**src/rtl/frame_deframer.sv**
```systemverilog
// frame_deframer
//   Hunts a serial bit stream for a sync word, then reads a length byte,
//   that many payload bytes and, when DEFRAMER_CRC_EN is defined, a trailing
//   CRC-8 check byte (poly 0x07, init 0x00, over length + payload).
//   Payload leaves as a byte stream with per-frame done/error strobes.
//
//   Optional feature macro: DEFRAMER_CRC_EN (undefined: no CHECK state, no CRC).
//
// Ports
//   i_clk         system clock
//   i_rst         synchronous active-low reset
//   i_din         recovered data bit, qualified by i_vin
//   i_vin         bit-valid strobe, one bit consumed per cycle when high
//   o_byte_out    assembled payload byte, holds between strobes
//   o_byte_valid  one-cycle strobe, o_byte_out valid
//   o_byte_last   with o_byte_valid on the final payload byte
//   o_frame_done  one-cycle strobe, frame accepted
//   o_frame_err   one-cycle strobe, frame aborted or rejected
//   o_locked      high in every state except HUNT
module frame_deframer #(
  parameter logic [7:0] SYNC_WORD = 8'h7E,
  parameter int         MAX_LEN   = 64,
  parameter int         TIMEOUT   = 1024
) (
  input  logic       i_clk,
  input  logic       i_rst,
  input  logic       i_din,
  input  logic       i_vin,
  output logic [7:0] o_byte_out,
  output logic       o_byte_valid,
  output logic       o_byte_last,
  output logic       o_frame_done,
  output logic       o_frame_err,
  output logic       o_locked
);

  localparam int         IDLE_W    = $clog2(TIMEOUT);
  localparam logic [7:0] MAX_LEN_B = 8'(MAX_LEN);
  localparam logic [IDLE_W-1:0] IDLE_TC = IDLE_W'(TIMEOUT - 1);

`ifdef DEFRAMER_CRC_EN
  typedef enum logic [1:0] {S_HUNT, S_LEN, S_PAYLOAD, S_CHECK} state_t;
`else
  typedef enum logic [1:0] {S_HUNT, S_LEN, S_PAYLOAD} state_t;
`endif

  state_t            r_state, w_state_nxt;
  logic [7:0]        r_sr, w_sr_nxt;
  logic [2:0]        r_bitcnt, w_bitcnt_nxt;
  logic [7:0]        r_bytecnt, w_bytecnt_nxt;
  logic [7:0]        r_len, w_len_nxt;
  logic [IDLE_W-1:0] r_idle, w_idle_nxt;
  logic [7:0]        r_byte_out, w_byte_out_nxt;
  logic              r_byte_valid, w_byte_valid_nxt;
  logic              r_byte_last, w_byte_last_nxt;
  logic              r_frame_done, w_frame_done_nxt;
  logic              r_frame_err, w_frame_err_nxt;
  logic              r_locked;
  logic              w_to_hunt;
  logic              w_last_byte;

  // Shift register value after consuming the current bit.
  logic [7:0] w_shift;
  logic       w_bit8;
  assign w_shift = {r_sr[6:0], i_din};
  assign w_bit8  = i_vin && (r_bitcnt == 3'd7);
  assign w_last_byte = (r_bytecnt == r_len - 8'd1);

`ifdef DEFRAMER_CRC_EN
  logic [7:0] r_crc, w_crc_nxt, w_crc_step;
  logic       w_fb;
  assign w_fb       = r_crc[7] ^ i_din;
  assign w_crc_step = {r_crc[6:0], 1'b0} ^ (w_fb ? 8'h07 : 8'h00);
`endif

  always_comb begin
    w_state_nxt      = r_state;
    w_sr_nxt         = r_sr;
    w_bitcnt_nxt     = r_bitcnt;
    w_bytecnt_nxt    = r_bytecnt;
    w_len_nxt        = r_len;
    w_idle_nxt       = r_idle;
    w_byte_out_nxt   = r_byte_out;
    w_byte_valid_nxt = 1'b0;
    w_byte_last_nxt  = 1'b0;
    w_frame_done_nxt = 1'b0;
    w_frame_err_nxt  = 1'b0;
    w_to_hunt        = 1'b0;
`ifdef DEFRAMER_CRC_EN
    w_crc_nxt        = r_crc;
`endif

    // In-frame states share bit collection and the idle counter.
    if (r_state != S_HUNT) begin
      if (i_vin) begin
        w_idle_nxt   = '0;
        w_bitcnt_nxt = r_bitcnt + 3'd1;
        w_sr_nxt     = w_shift;
      end else begin
        w_idle_nxt   = r_idle + 1'b1;
      end
    end

    unique case (r_state)
      S_HUNT: begin
        if (i_vin) begin
          w_sr_nxt = w_shift;
          if (w_shift == SYNC_WORD) begin
            w_state_nxt  = S_LEN;
            w_bitcnt_nxt = 3'd0;
            w_idle_nxt   = '0;
`ifdef DEFRAMER_CRC_EN
            w_crc_nxt    = 8'h00;
`endif
          end
        end
      end
      S_LEN: begin
        if (i_vin) begin
`ifdef DEFRAMER_CRC_EN
          w_crc_nxt = w_crc_step;
`endif
          if (w_bit8) begin
            if (w_shift == 8'd0 || w_shift > MAX_LEN_B) begin
              w_frame_err_nxt = 1'b1;
              w_to_hunt       = 1'b1;
            end else begin
              w_len_nxt     = w_shift;
              w_bytecnt_nxt = 8'd0;
              w_state_nxt   = S_PAYLOAD;
            end
          end
        end
      end
      S_PAYLOAD: begin
        if (i_vin) begin
`ifdef DEFRAMER_CRC_EN
          w_crc_nxt = w_crc_step;
`endif
          if (w_bit8) begin
            w_byte_out_nxt   = w_shift;
            w_byte_valid_nxt = 1'b1;
            w_byte_last_nxt  = w_last_byte;
            w_bytecnt_nxt    = r_bytecnt + 8'd1;
            if (w_last_byte) begin
`ifdef DEFRAMER_CRC_EN
              w_state_nxt = S_CHECK;
`else
              w_frame_done_nxt = 1'b1;
              w_to_hunt        = 1'b1;
`endif
            end
          end
        end
      end
`ifdef DEFRAMER_CRC_EN
      S_CHECK: begin
        // Check bits are compared against the CRC, not folded into it.
        if (w_bit8) begin
          if (w_shift == r_crc) w_frame_done_nxt = 1'b1;
          else                  w_frame_err_nxt  = 1'b1;
          w_to_hunt = 1'b1;
        end
      end
`endif
      default: ;
    endcase

    // Terminal idle count: only reachable on a cycle without vin, so a
    // coincident vin always wins.
    if (r_state != S_HUNT && !i_vin && r_idle == IDLE_TC) begin
      w_frame_err_nxt = 1'b1;
      w_to_hunt       = 1'b1;
    end

    // Entering HUNT clears sr so a fresh sync must be shifted in.
    if (w_to_hunt) begin
      w_state_nxt  = S_HUNT;
      w_sr_nxt     = 8'h00;
      w_bitcnt_nxt = 3'd0;
      w_idle_nxt   = '0;
    end
  end

  always_ff @(posedge i_clk) begin
    if (!i_rst) begin
      r_state      <= S_HUNT;
      r_sr         <= 8'h00;
      r_bitcnt     <= 3'd0;
      r_bytecnt    <= 8'd0;
      r_len        <= 8'd0;
      r_idle       <= '0;
      r_byte_out   <= 8'h00;
      r_byte_valid <= 1'b0;
      r_byte_last  <= 1'b0;
      r_frame_done <= 1'b0;
      r_frame_err  <= 1'b0;
      r_locked     <= 1'b0;
`ifdef DEFRAMER_CRC_EN
      r_crc        <= 8'h00;
`endif
    end else begin
      r_state      <= w_state_nxt;
      r_sr         <= w_sr_nxt;
      r_bitcnt     <= w_bitcnt_nxt;
      r_bytecnt    <= w_bytecnt_nxt;
      r_len        <= w_len_nxt;
      r_idle       <= w_idle_nxt;
      r_byte_out   <= w_byte_out_nxt;
      r_byte_valid <= w_byte_valid_nxt;
      r_byte_last  <= w_byte_last_nxt;
      r_frame_done <= w_frame_done_nxt;
      r_frame_err  <= w_frame_err_nxt;
      r_locked     <= (w_state_nxt != S_HUNT);
`ifdef DEFRAMER_CRC_EN
      r_crc        <= w_crc_nxt;
`endif
    end
  end

  assign o_byte_out   = r_byte_out;
  assign o_byte_valid = r_byte_valid;
  assign o_byte_last  = r_byte_last;
  assign o_frame_done = r_frame_done;
  assign o_frame_err  = r_frame_err;
  assign o_locked     = r_locked;

endmodule

```
**config.mk**
```make
export PLATFORM = asap7
export DESIGN_NAME = frame_deframer
export DESIGN_NICKNAME = d
export VERILOG_FILES = /design/src/rtl/frame_deframer.sv
export SDC_FILE = /design/constraint.sdc
export NUM_CORES = 1
export LEC_CHECK = 0
export BUFFER_PORTS_ARGS = -buffer_cell BUFx2_ASAP7_75t_R
export CORE_MARGIN = 2.5
export CORE_UTILIZATION = 35
export CORNER = WC
export DETAILED_ROUTE_END_ITERATION = 8
export REMOVE_ABC_BUFFERS = 1
export SLEW_MARGIN = 30
export SYNTH_ARGS = -nofsm -noshare
export SYNTH_HDL_FRONTEND = slang
export SYNTH_SLANG_ARGS = --single-unit
```
**constraint.sdc**
```tcl
# times in ps, capacitances in fF
create_clock -name i_clk -period 740 [get_ports i_clk]
set_clock_uncertainty 20 [all_clocks]
set_input_delay 148 -clock i_clk [delete_from_list [all_inputs] [get_ports i_clk]]
set_output_delay 148 -clock i_clk [all_outputs]
set_load 1 [all_outputs]
```
Word level (Yosys, flattened, before mapping)
Index checks and enable logic that the tools add are counted.

word-level totals
  input port bits = 4
  register bits after elaboration = 52
  output and inout bits = 13

cells by class
  magnitude comparators = 1
  add/subtract/negate cells = 4
  multiplexer cells = 38
  equal/unequal tests = 11
  bitwise logic cells = 2
  reductions and logical operators = 17

operator list
  cell                   count
  $mux 8                 9
  $mux 10                5
  $pmux 8 s2             1
  $mux 3                 5
  $mux 2                 6
  $add 10x1->10 const B  1
  $eq 10x10->1 const B   1
  $mux 1                 10
  $ne 2x2->1 const B     5
  $add 8x1->8 const B    1
  $eq 8x7->1 const B     1
  $eq 8x8->1             1
  $gt 8x7->1 const B     1
  $logic_not 8->1        1
  $reduce_and 4->1       2
  $sub 8x1->8 const B    1
  $reduce_and 3->1       2
  $reduce_and 6->1       1
  $reduce_bool 2->1      3
  $pmux 2 s2             1
  $add 3x1->3 const B    1
  $eq 3x3->1 const B     1
  $logic_and 1x1->1      3
  $eq 2x1->1 const B     1
  8 further kinds        9

Logic depth before layout (Yosys ltp)
Gate-level depths: netlist of run 1.

  word-level depth = 9
  gate-level depth with buffers = 10
  depth with buffers taken out = 6

Worst setup path after synthesis of run 1
No wires, ideal clock.

  path type = flip-flop to flip-flop
  from = register r_state[0]
  to = register r_sr[2]
  setup time = 8.2 ps
  arrival = 546.2 ps
  stages on the path, launching flop included = 10
  path slack = 165.5 ps
  period minus slack after synthesis = 574.5 ps
  path through = DFFHQNx1 > BUFx6f > AO211x2 > OR5x1 > OR4x1 > OA22x2 > OA211x2 > BUFx6f > OA211x2 > BUFx3

between the ends
  word-level cells in the longest chain between the ends = 5

RTL lines
  item                                                                RTL line  RTL
  from (decl)                                                         47        state_t r_state, w_state_nxt;
  from (signal assigned)                                              203       r_state <= w_state_nxt;
  parallel branches: the longest is 5 deep, another holds $eq 2x2->1  n/a
  to (signal assigned)                                                204       r_sr <= w_sr_nxt;
  to (decl)                                                           48        logic [7:0] r_sr, w_sr_nxt;

Several ways; the timed one is not identified.
A chain may end at the register's enable or synchronous reset.

Final worst setup path of run 1
  from = register r_state[0]
  to = register r_sr[1]

The elaborated chain is that of the path after synthesis.

==> results.md, run 1 <==
* Max-slew violation count at 0
* Hold Crit Start: r_idle[5]
* Finished Cell Area at 40.0 um^2
* M2 Wirelength at 291 um
* Worst-Skew Late Latency at 88 ps
* Total wire length at 631 um
* Die height at 15.5 um
* Status: finished, final reports clean
* Global-route wire length before repair at 1.02 mm
* Worst vdd ir at 0.956 mV
* CTS tree: done
* Core Area at 107 um^2
* Headroom to the max-slew limit at 0.419
* Power per cell area at 2490 nW/um^2
* Top cells by area, synth: DFFHQNx1, OA211x2, NAND2x1
* Hold crit path type: reg2reg
* Design Power at 0.0996 mW
* Clock root cell: BUFx2
* Yosys cell types at 28
* Hold-fix buffers, CTS at 0
* GP Congestion at 0.534
* CP Max Fanout at 22
* RSZ-0062 raised after global routing: no
* CP Launch Type: flip-flop
* Fin cells at 373
* Die area at 241 um^2
* Wire length on M4 at 50 um
* Routed length per instance at 1.69 um
* Ant. Diodes at 0
* Share of layout cells above drive strength 1 at 0.327
* DR vias at 2345
* Avg Cell Area, Syn at 0.126 um^2
* Mapped Cells at 309
* 1st-iter DRT viols at 57
* H-tree level count at 2
* Worst R2R Start: r_state[0]
* Worst path required time at 809 ps
* Post-Route Utilization at 0.372
* CP max stage cell: DFFHQNx1
* Measured slew at the worst slew-check pin at 186 ps
* Rows at 38
* Synth Flop Type: DFFHQNx1
* Nets at 300
* Setup-violating endpoint count in the final report at 0
* M3 Wirelength at 279 um
* Crit path from: r_state[0]
* Post-CTS Resized at 0
* Drt first pass iters at 3
* Synthesized cell area at 38.8 um^2
* CTS buffer count at 5
* Final HPWL DP at 466 um
* Max incr delay on CP at 128 ps
* Final ANT Viol Nets at 0
* Worst path most repeated cell: OA211x2
* Post-Place Worst Slack at 106 ps
* Delay-heaviest family, CP: compound AO/OA/AOI/OAI gates
* Top-count cell post-synth: DFFHQNx1
* PortBufs at 16
* Setup TNS at 0 ps
* WS Path Type: reg2reg
* Setup WS post-layout at 131 ps
* Largest net degree at the start of global routing at 23
* Min cycle time layout at 609 ps
* Post-synthesis sequential area ratio at 0.383
* Synth cell count leaders: DFFHQNx1, INVx1, BUFx2, NAND2x1, OA211x2
* Clock Sinks at 51
* Starting Density at 0.361
* Leak Pwr at 522 nW
* CTS max path bufs at 2
* Die Span X at 15.5 um
* Top cell type's share of synthesized area at 0.383
* Cell taking the most area after synthesis: DFFHQNx1
* Tcrit/Tclk final at 0.823
* Synth warnings at 1
* DRC at 0
* Max Clock Freq at 1.64 GHz
* CP Buf/Inv Count at 0
* Number of max-cap violations at 0
* Hold_ws at 77.9 ps
* Clock-pin slew on the worst setup and hold paths at 69 ps
* Post-CTS Setup Inserts at 0
* GRT Overall Usage at 0.0314
* Cell Chain, Critical Path: AO211x2, OR5x1, OR4x1, OA22x2, OA211x2, OA211x2
* Vias/cell at 6.29
* Async set or reset register ratio after synthesis at 0
* Number of hold violations in the final report at 0
* Syn-to-layout area delta at 3.08%
* Placed inst area at 39.4 um^2
* # IOs at 17
* Crit. End Element: flip-flop
* WP data arrival at 678 ps
* Total of flip-flops plus latches after synthesis at 51
* Total gr overflow at 0
* Cell Count Post-Placement at 365
* Vias in the first global route at 2132
==> registers in the layout, summed over array words and instances (netlist names) <==
name	cells
o_byte_last	1
o_byte_out	8
o_byte_valid	1
o_frame_done	1
o_frame_err	1
o_locked	1
r_bitcnt	3
r_bytecnt	8
r_idle	10
r_len	8
r_sr	7
r_state	2
==> cells in the final DEF (no fill, tap or decap), drive strengths merged <==
| cell | netlist | routed |
|---|---|---|
| AND2 | 12 | 12 |
| AND3 | 12 | 12 |
| AND4 | 10 | 10 |
| AND5 | 3 | 3 |
| AO21 | 8 | 8 |
| AO211 | 1 | 1 |
| AO31 | 1 | 1 |
| AOI21 | 2 | 2 |
| AOI211 | 2 | 2 |
| BUF | 38 | 25 |
| DFFHQN | 51 | 51 |
| INV | 37 | 38 |
| NAND2 | 31 | 31 |
| NAND3 | 1 | 1 |
| NOR2 | 8 | 8 |
| NOR3 | 1 | 1 |
| OA21 | 3 | 3 |
| OA211 | 26 | 26 |
| OA22 | 1 | 1 |
| OAI21 | 11 | 11 |
| OR2 | 13 | 13 |
| OR3 | 14 | 14 |
| OR4 | 2 | 2 |
| OR5 | 7 | 7 |
| XNOR2 | 9 | 9 |
| XOR2 | 5 | 5 |
==> metal layers <==
metal	global-route usage	vias up	part of all wire
M1	-	993	-
M2	0.0777	1271	0.46
M3	0.0533	74	0.44
M4	0.0144	7	0.079
M5	0.00833	0	0.014
M6	0	0	0
M7	0	-	0
==> report_power, final <==
part           internal, mW  switching, mW  leakage (nW)
combinational       0.00161        0.00260           383
sequential           0.0644       0.000988           129
clock               0.00917         0.0203          9.31
total                0.0752         0.0239           522
==> kinds of logic after synthesis <==
logic type,after synthesis,synth area share
AOI/OAI and AO/OA,55,0.168
xor gates and xnor gates,14,0.0578
DFF,51,0.383
and+or+nand+nor,114,0.273
buffers and inverters,75,0.119
==> area by class of cell <==
cell class,count,area (um^2)
clock buffer,7,0.554
timing repair buffer,18,1.31
multi-input combinational,183,19.3
fill,502,67.5
sequential,51,14.9
tap,76,2.22
inverter,37,1.62
clock inverter,1,0.102
==> worst register-to-register path: cells and delay by family (launching register included) <==
kind,cells,stage delay [ps]
compound gates,4,289
simple gates,2,175
flops,1,128
==> path summary, 6_finish.rpt <==
kind / end / depth (start not counted) / slack [ps]
hold / removal: r_idle[5] / 2 / 78
setup reg to reg: r_sr[1] / 6 / 131
hold reg to reg: r_idle[5] / 2 / 78
setup / recovery: r_sr[1] / 6 / 131
Power figures use the tool's default switching activity.
==> inputs of run 2 (changes only) <==
==> constraint.sdc (replaced) <==
# times in ps, capacitances in fF
create_clock -name i_clk -period 630 [get_ports i_clk]
set_clock_uncertainty 20 [all_clocks]
set_input_delay 126 -clock i_clk [delete_from_list [all_inputs] [get_ports i_clk]]
set_output_delay 126 -clock i_clk [all_outputs]
set_load 1 [all_outputs]
==> results.md, run 2 (synthesis gave the netlist of run 1 again) <==
* Status: finished, final reports clean
* Hold-fix buffers, CTS at 0
* Tcrit/Tclk final at 0.944
* DRC at 0
* Setup TNS at 0 ps
* Die area at 241 um^2
* DR vias at 2427
* Clock Sinks at 51
* Most frequent cells in the layout: DFFHQNx1, INVx1, NAND2x1, BUFx2, OA211x2
* Total gr overflow at 0
* Number of hold violations in the final report at 0
* GP Congestion at 0.538
* Worst R2R Start: r_idle[0]
* Measured slew at the worst slew-check pin at 128 ps
* WP data arrival at 663 ps
* 1st-iter DRT viols at 72
* Max Clock Freq at 1.68 GHz
* Part of the power in registers at 0.593
* Cell Chain, Critical Path: AO211x2, OR5x1, OR4x1, OA22x2, OA211x2, OA211x2
* Starting Density at 0.361
* Leak Pwr at 537 nW
* CP Max Fanout at 22
* Number of max-cap violations at 0
* CTS tree: done
* Total wire length at 647 um
* Most flop-heavy register: r_idle
* Internal power at 0.101 mW
* # IOs at 17
* Post-CTS Setup Inserts at 0
* Headroom to the max-slew limit at 0.599
* Post-CTS Resized at 0
* Largest register FFs at 10
* R2R Setup Slk at 36 ps
* CTS max path bufs at 2
* Vias/cell at 6.44
* Clock group share of total power at 0.365
* Largest net degree at the start of global routing at 23
* Die Span X at 15.5 um
* Max incr delay on CP at 116 ps
* Worst-Skew Late Latency at 86 ps
* Comb pwr share at 0.042
* Max-slew violation count at 0
* CP Launch Type: flip-flop
* Commonest non-fill, non-tap cell in the layout: DFFHQNx1
* H-tree level count at 2
* Power per cell area at 3190 nW/um^2
* Core Area at 107 um^2
* Ant. Diodes at 0
* FILL cells at 524
* Rows at 38
* WS Path Type: reg2reg
* CTS buffer count at 5
* Vias in the first global route at 2181
* Routed length per instance at 1.72 um
* Clock-pin slew on the worst setup and hold paths at 72 ps
* Clock root cell: BUFx2
* CP max stage cell: DFFHQNx1
* Share of layout cells above drive strength 1 at 0.336
* Nets at 304
* Sw Ratio at 0.218
* Min cycle time layout at 594 ps
* Setup-violating endpoint count in the final report at 0
* Crit path from: r_idle[0]
* Global-route wire length before repair at 1.05 mm
* GRT Overall Usage at 0.0319
* Worst path required time at 698 ps
* Worst vdd ir at 1.21 mV
* PortBufs at 16
* Syn-to-layout area delta at 4.81%
* Worst path most repeated cell: OA211x2
* Die height at 15.5 um
* Final ANT Viol Nets at 0
* Hold Crit Start: i_rst
* Crit. End Element: flip-flop
* Drt first pass iters at 3
* NetSw at 0.0283 mW
* Design Power at 0.130 mW
* Hold crit path type: in2reg
* Final HPWL DP at 471 um
* RSZ-0062 raised after global routing: no
[run 2: worst paths after layout]
check,end,depth (start not counted)
min,o_frame_done,2
max,r_sr[6],6
min reg2reg,r_idle[5],2
max reg2reg,r_sr[6],6
[run 2: critical path, delay by kind of cell, from the launching register on]
kind            cells  cell delay (ps)
compound gates      4              282
simple gates        2              172
flops               1              116
[run 2: layer usage]
metal	vias up	GRT usage	routed length, um
M7	-	0	0
M6	0	0	0
M5	0	0.00833	10
M4	7	0.0135	51
M3	85	0.0556	278
M2	1334	0.0784	306
M1	1001	-	-
[run 2: cell type report]
class / instances / area, um^2 / area share
multi-input combinational: 183 / 19.3 / 0.475
sequential: 51 / 14.9 / 0.365
tap: 76 / 2.22 / 0.0545
inverter: 37 / 1.62 / 0.0398
timing repair buffer: 22 / 1.60 / 0.0394
clock buffer: 8 / 1.04 / 0.0254
[run 2: power groups by stage]
| stage | Combinational [mW] | Sequential [mW] | Clock, mW |
|---|---|---|---|
| 4_1_cts | 0.00557 | 0.0770 | 0.0484 |
| 3_3_place_gp | 0.00549 | 0.0801 | 0 |
| 6_report | 0.00548 | 0.0770 | 0.0474 |
| 5_1_grt | 0.00589 | 0.0771 | 0.0503 |
| 2_1_floorplan | 0.00377 | 0.0799 | 0 |
| 3_5_place_dp | 0.00555 | 0.0801 | 0 |
[run 2: through the flow]
stage          utilization  cells  hold slack [ps]  setup slack (ps)  instance area [um^2]
2_1_floorplan            -    271             75.9              59.5                  35.8
3_3_place_gp         0.369    369             81.3              52.6                  39.7
3_5_place_dp         0.369    369             79.8              48.2                  39.7
4_1_cts              0.379    377             75.7              37.8                  40.7
5_1_grt              0.379    377             74.4              24.2                  40.7
6_report             0.379    377             78.7              35.6                  40.7
==> inputs of run 3 (changes only) <==
--- a/config.mk
+++ b/config.mk
@@ -6,10 +6,12 @@
 export NUM_CORES = 1
 export LEC_CHECK = 0
 export BUFFER_PORTS_ARGS = -buffer_cell BUFx2_ASAP7_75t_R
+export CAP_MARGIN = 0
 export CORE_MARGIN = 2.5
 export CORE_UTILIZATION = 35
 export CORNER = WC
 export DETAILED_ROUTE_END_ITERATION = 8
+export PLACE_DENSITY = 0.51
 export REMOVE_ABC_BUFFERS = 1
 export SLEW_MARGIN = 30
 export SYNTH_ARGS = -nofsm -noshare
==> constraint.sdc (replaced) <==
# times in ps, capacitances in fF
create_clock -name i_clk -period 630 [get_ports i_clk]
set_clock_uncertainty 20 [all_clocks]
set_input_delay 94.5 -clock i_clk [delete_from_list [all_inputs] [get_ports i_clk]]
set_output_delay 94.5 -clock i_clk [all_outputs]
set_load 1 [all_outputs]
==> results.md, run 3 (synthesis gave the netlist of run 1 again) <==
* Power per cell area at 2910 nW/um^2
* GR Layer Usage M4 at 0.0128
* Vias in the first global route at 2217
* Max incr delay on CP at 114 ps
* Clock-pin slew on the worst setup and hold paths at 66 ps
* Number of hold violations in the final report at 0
* Leak Pwr at 527 nW
* Max-slew violation count at 0
* WP data arrival at 658 ps
* CTS max path bufs at 2
* Largest net degree at the start of global routing at 23
* Core Area at 107 um^2
* WS Path Type: reg2reg
* Die area at 241 um^2
* CP Max Fanout at 22
* Rows at 38
* Worst vdd ir at 1.12 mV
* Syn-to-layout area delta at 3.68%
* DRC at 0
* GP Congestion at 0.535
* Drt first pass iters at 4
* CTS tree: done
* GR peak layer: M2
* DR vias at 2411
* Hold crit path type: in2reg
* GRT Overall Usage at 0.0324
* Global-route track usage on M3 at 0.0556
* Most flop-heavy register: r_idle
* Post-CTS Resized at 0
* Commonest non-fill, non-tap cell in the layout: DFFHQNx1
* CP Launch Type: flip-flop
* Vias/cell at 6.41
* Grt M2 use at 0.0810
* Clock Sinks at 51
* Total gr overflow at 0
* CP max stage cell: DFFHQNx1
* H-tree level count at 2
* Min cycle time layout at 590 ps
* Starting Density at 0.361
* Final ANT Viol Nets at 0
* PortBufs at 16
* Finished Cell Area at 40.3 um^2
* Hold-fix buffers, CTS at 0
* Measured slew at the worst slew-check pin at 120 ps
* Final HPWL DP at 483 um
* Clock root cell: BUFx2
* Post-CTS Setup Inserts at 0
* FILL cells at 510
* 1st-iter DRT viols at 45
* RSZ-0062 raised after global routing: no
* Worst path most repeated cell: OA211x2
* Setup TNS at 0 ps
* Cell Chain, Critical Path: AO211x2, OR5x1, OR4x1, OA22x2, OA211x2, OA211x2
* Max Clock Freq at 1.69 GHz
* Largest register FFs at 10
* Global-route wire length before repair at 1.06 mm
* Most frequent cells in the layout: DFFHQNx1, INVx1, NAND2x1, BUFx2, OA211x2
* Status: finished, final reports clean
* # IOs at 17
* Share of layout cells above drive strength 1 at 0.333
* Die Span X at 15.5 um
* Crit. End Element: flip-flop
* Headroom to the max-slew limit at 0.626
* Worst-Skew Late Latency at 86 ps
* CTS buffer count at 5
* Die height at 15.5 um
* Nets at 303
* Tcrit/Tclk final at 0.936
* Routed length per instance at 1.74 um
* Setup-violating endpoint count in the final report at 0
* Total wire length at 655 um
* Worst path required time at 698 ps
* Placed inst area at 39.6 um^2
* Ant. Diodes at 0
* Number of max-cap violations at 0
run 3: cell count changes in the layout (fill, tap and decap cells not counted):
| cell | change |
|---|---|
| BUFx24 | -1 |
run 3: routing by layer:
metal  wire length [um]  share of wire
M7                    0              0
M4                   45          0.069
M6                    0              0
M5                   14          0.021
M3                  277           0.42
M2                  317           0.48
run 3: power breakdown:
group          switching [mW]  internal, mW
clock network          0.0226        0.0121
registers             0.00116        0.0756
logic                 0.00311       0.00195
total                  0.0269        0.0897
run 3: per-stage QoR:
stage / power, mW / std cells / setup WS, ps / utilization / hold WS (ps)
after global routing: 0.121 / 376 / 20.8 / 0.375 / 43.6
after detailed placement: 0.0856 / 368 / 47.4 / 0.368 / 79.6
after floorplan: 0.0837 / 271 / 68.2 / - / 75.9
after CTS: 0.118 / 376 / 41.0 / 0.375 / 44.8
after global placement: 0.0856 / 368 / 51.5 / 0.368 / 82.0
final: 0.117 / 376 / 40.0 / 0.375 / 46.0
run 3: layout make-up:
cell class	count	area, um^2	share of cell area
clock buffer	8	0.671	0.0167
inverter	37	1.62	0.0402
multi-input combinational	183	19.3	0.481
sequential	51	14.9	0.369
tap	76	2.22	0.0551
timing repair buffer	21	1.53	0.0380
run 3: critical path: cells and delay by family (launching register included):
kind,cells,cell delay [ps]
AND/OR/NAND/NOR,2,170
flip-flops,1,114
AO/OA/AOI/OAI,4,286
run 3: final timing paths:
path	from	to	slack, ps	depth (start not counted)
worst max-delay path	r_idle[0]	r_sr[2]	40	6
worst min-delay path	i_rst	o_byte_last	46	2
worst max register to register	r_idle[0]	r_sr[2]	40	6
worst min register to register	r_idle[5]	r_idle[5]	79	2
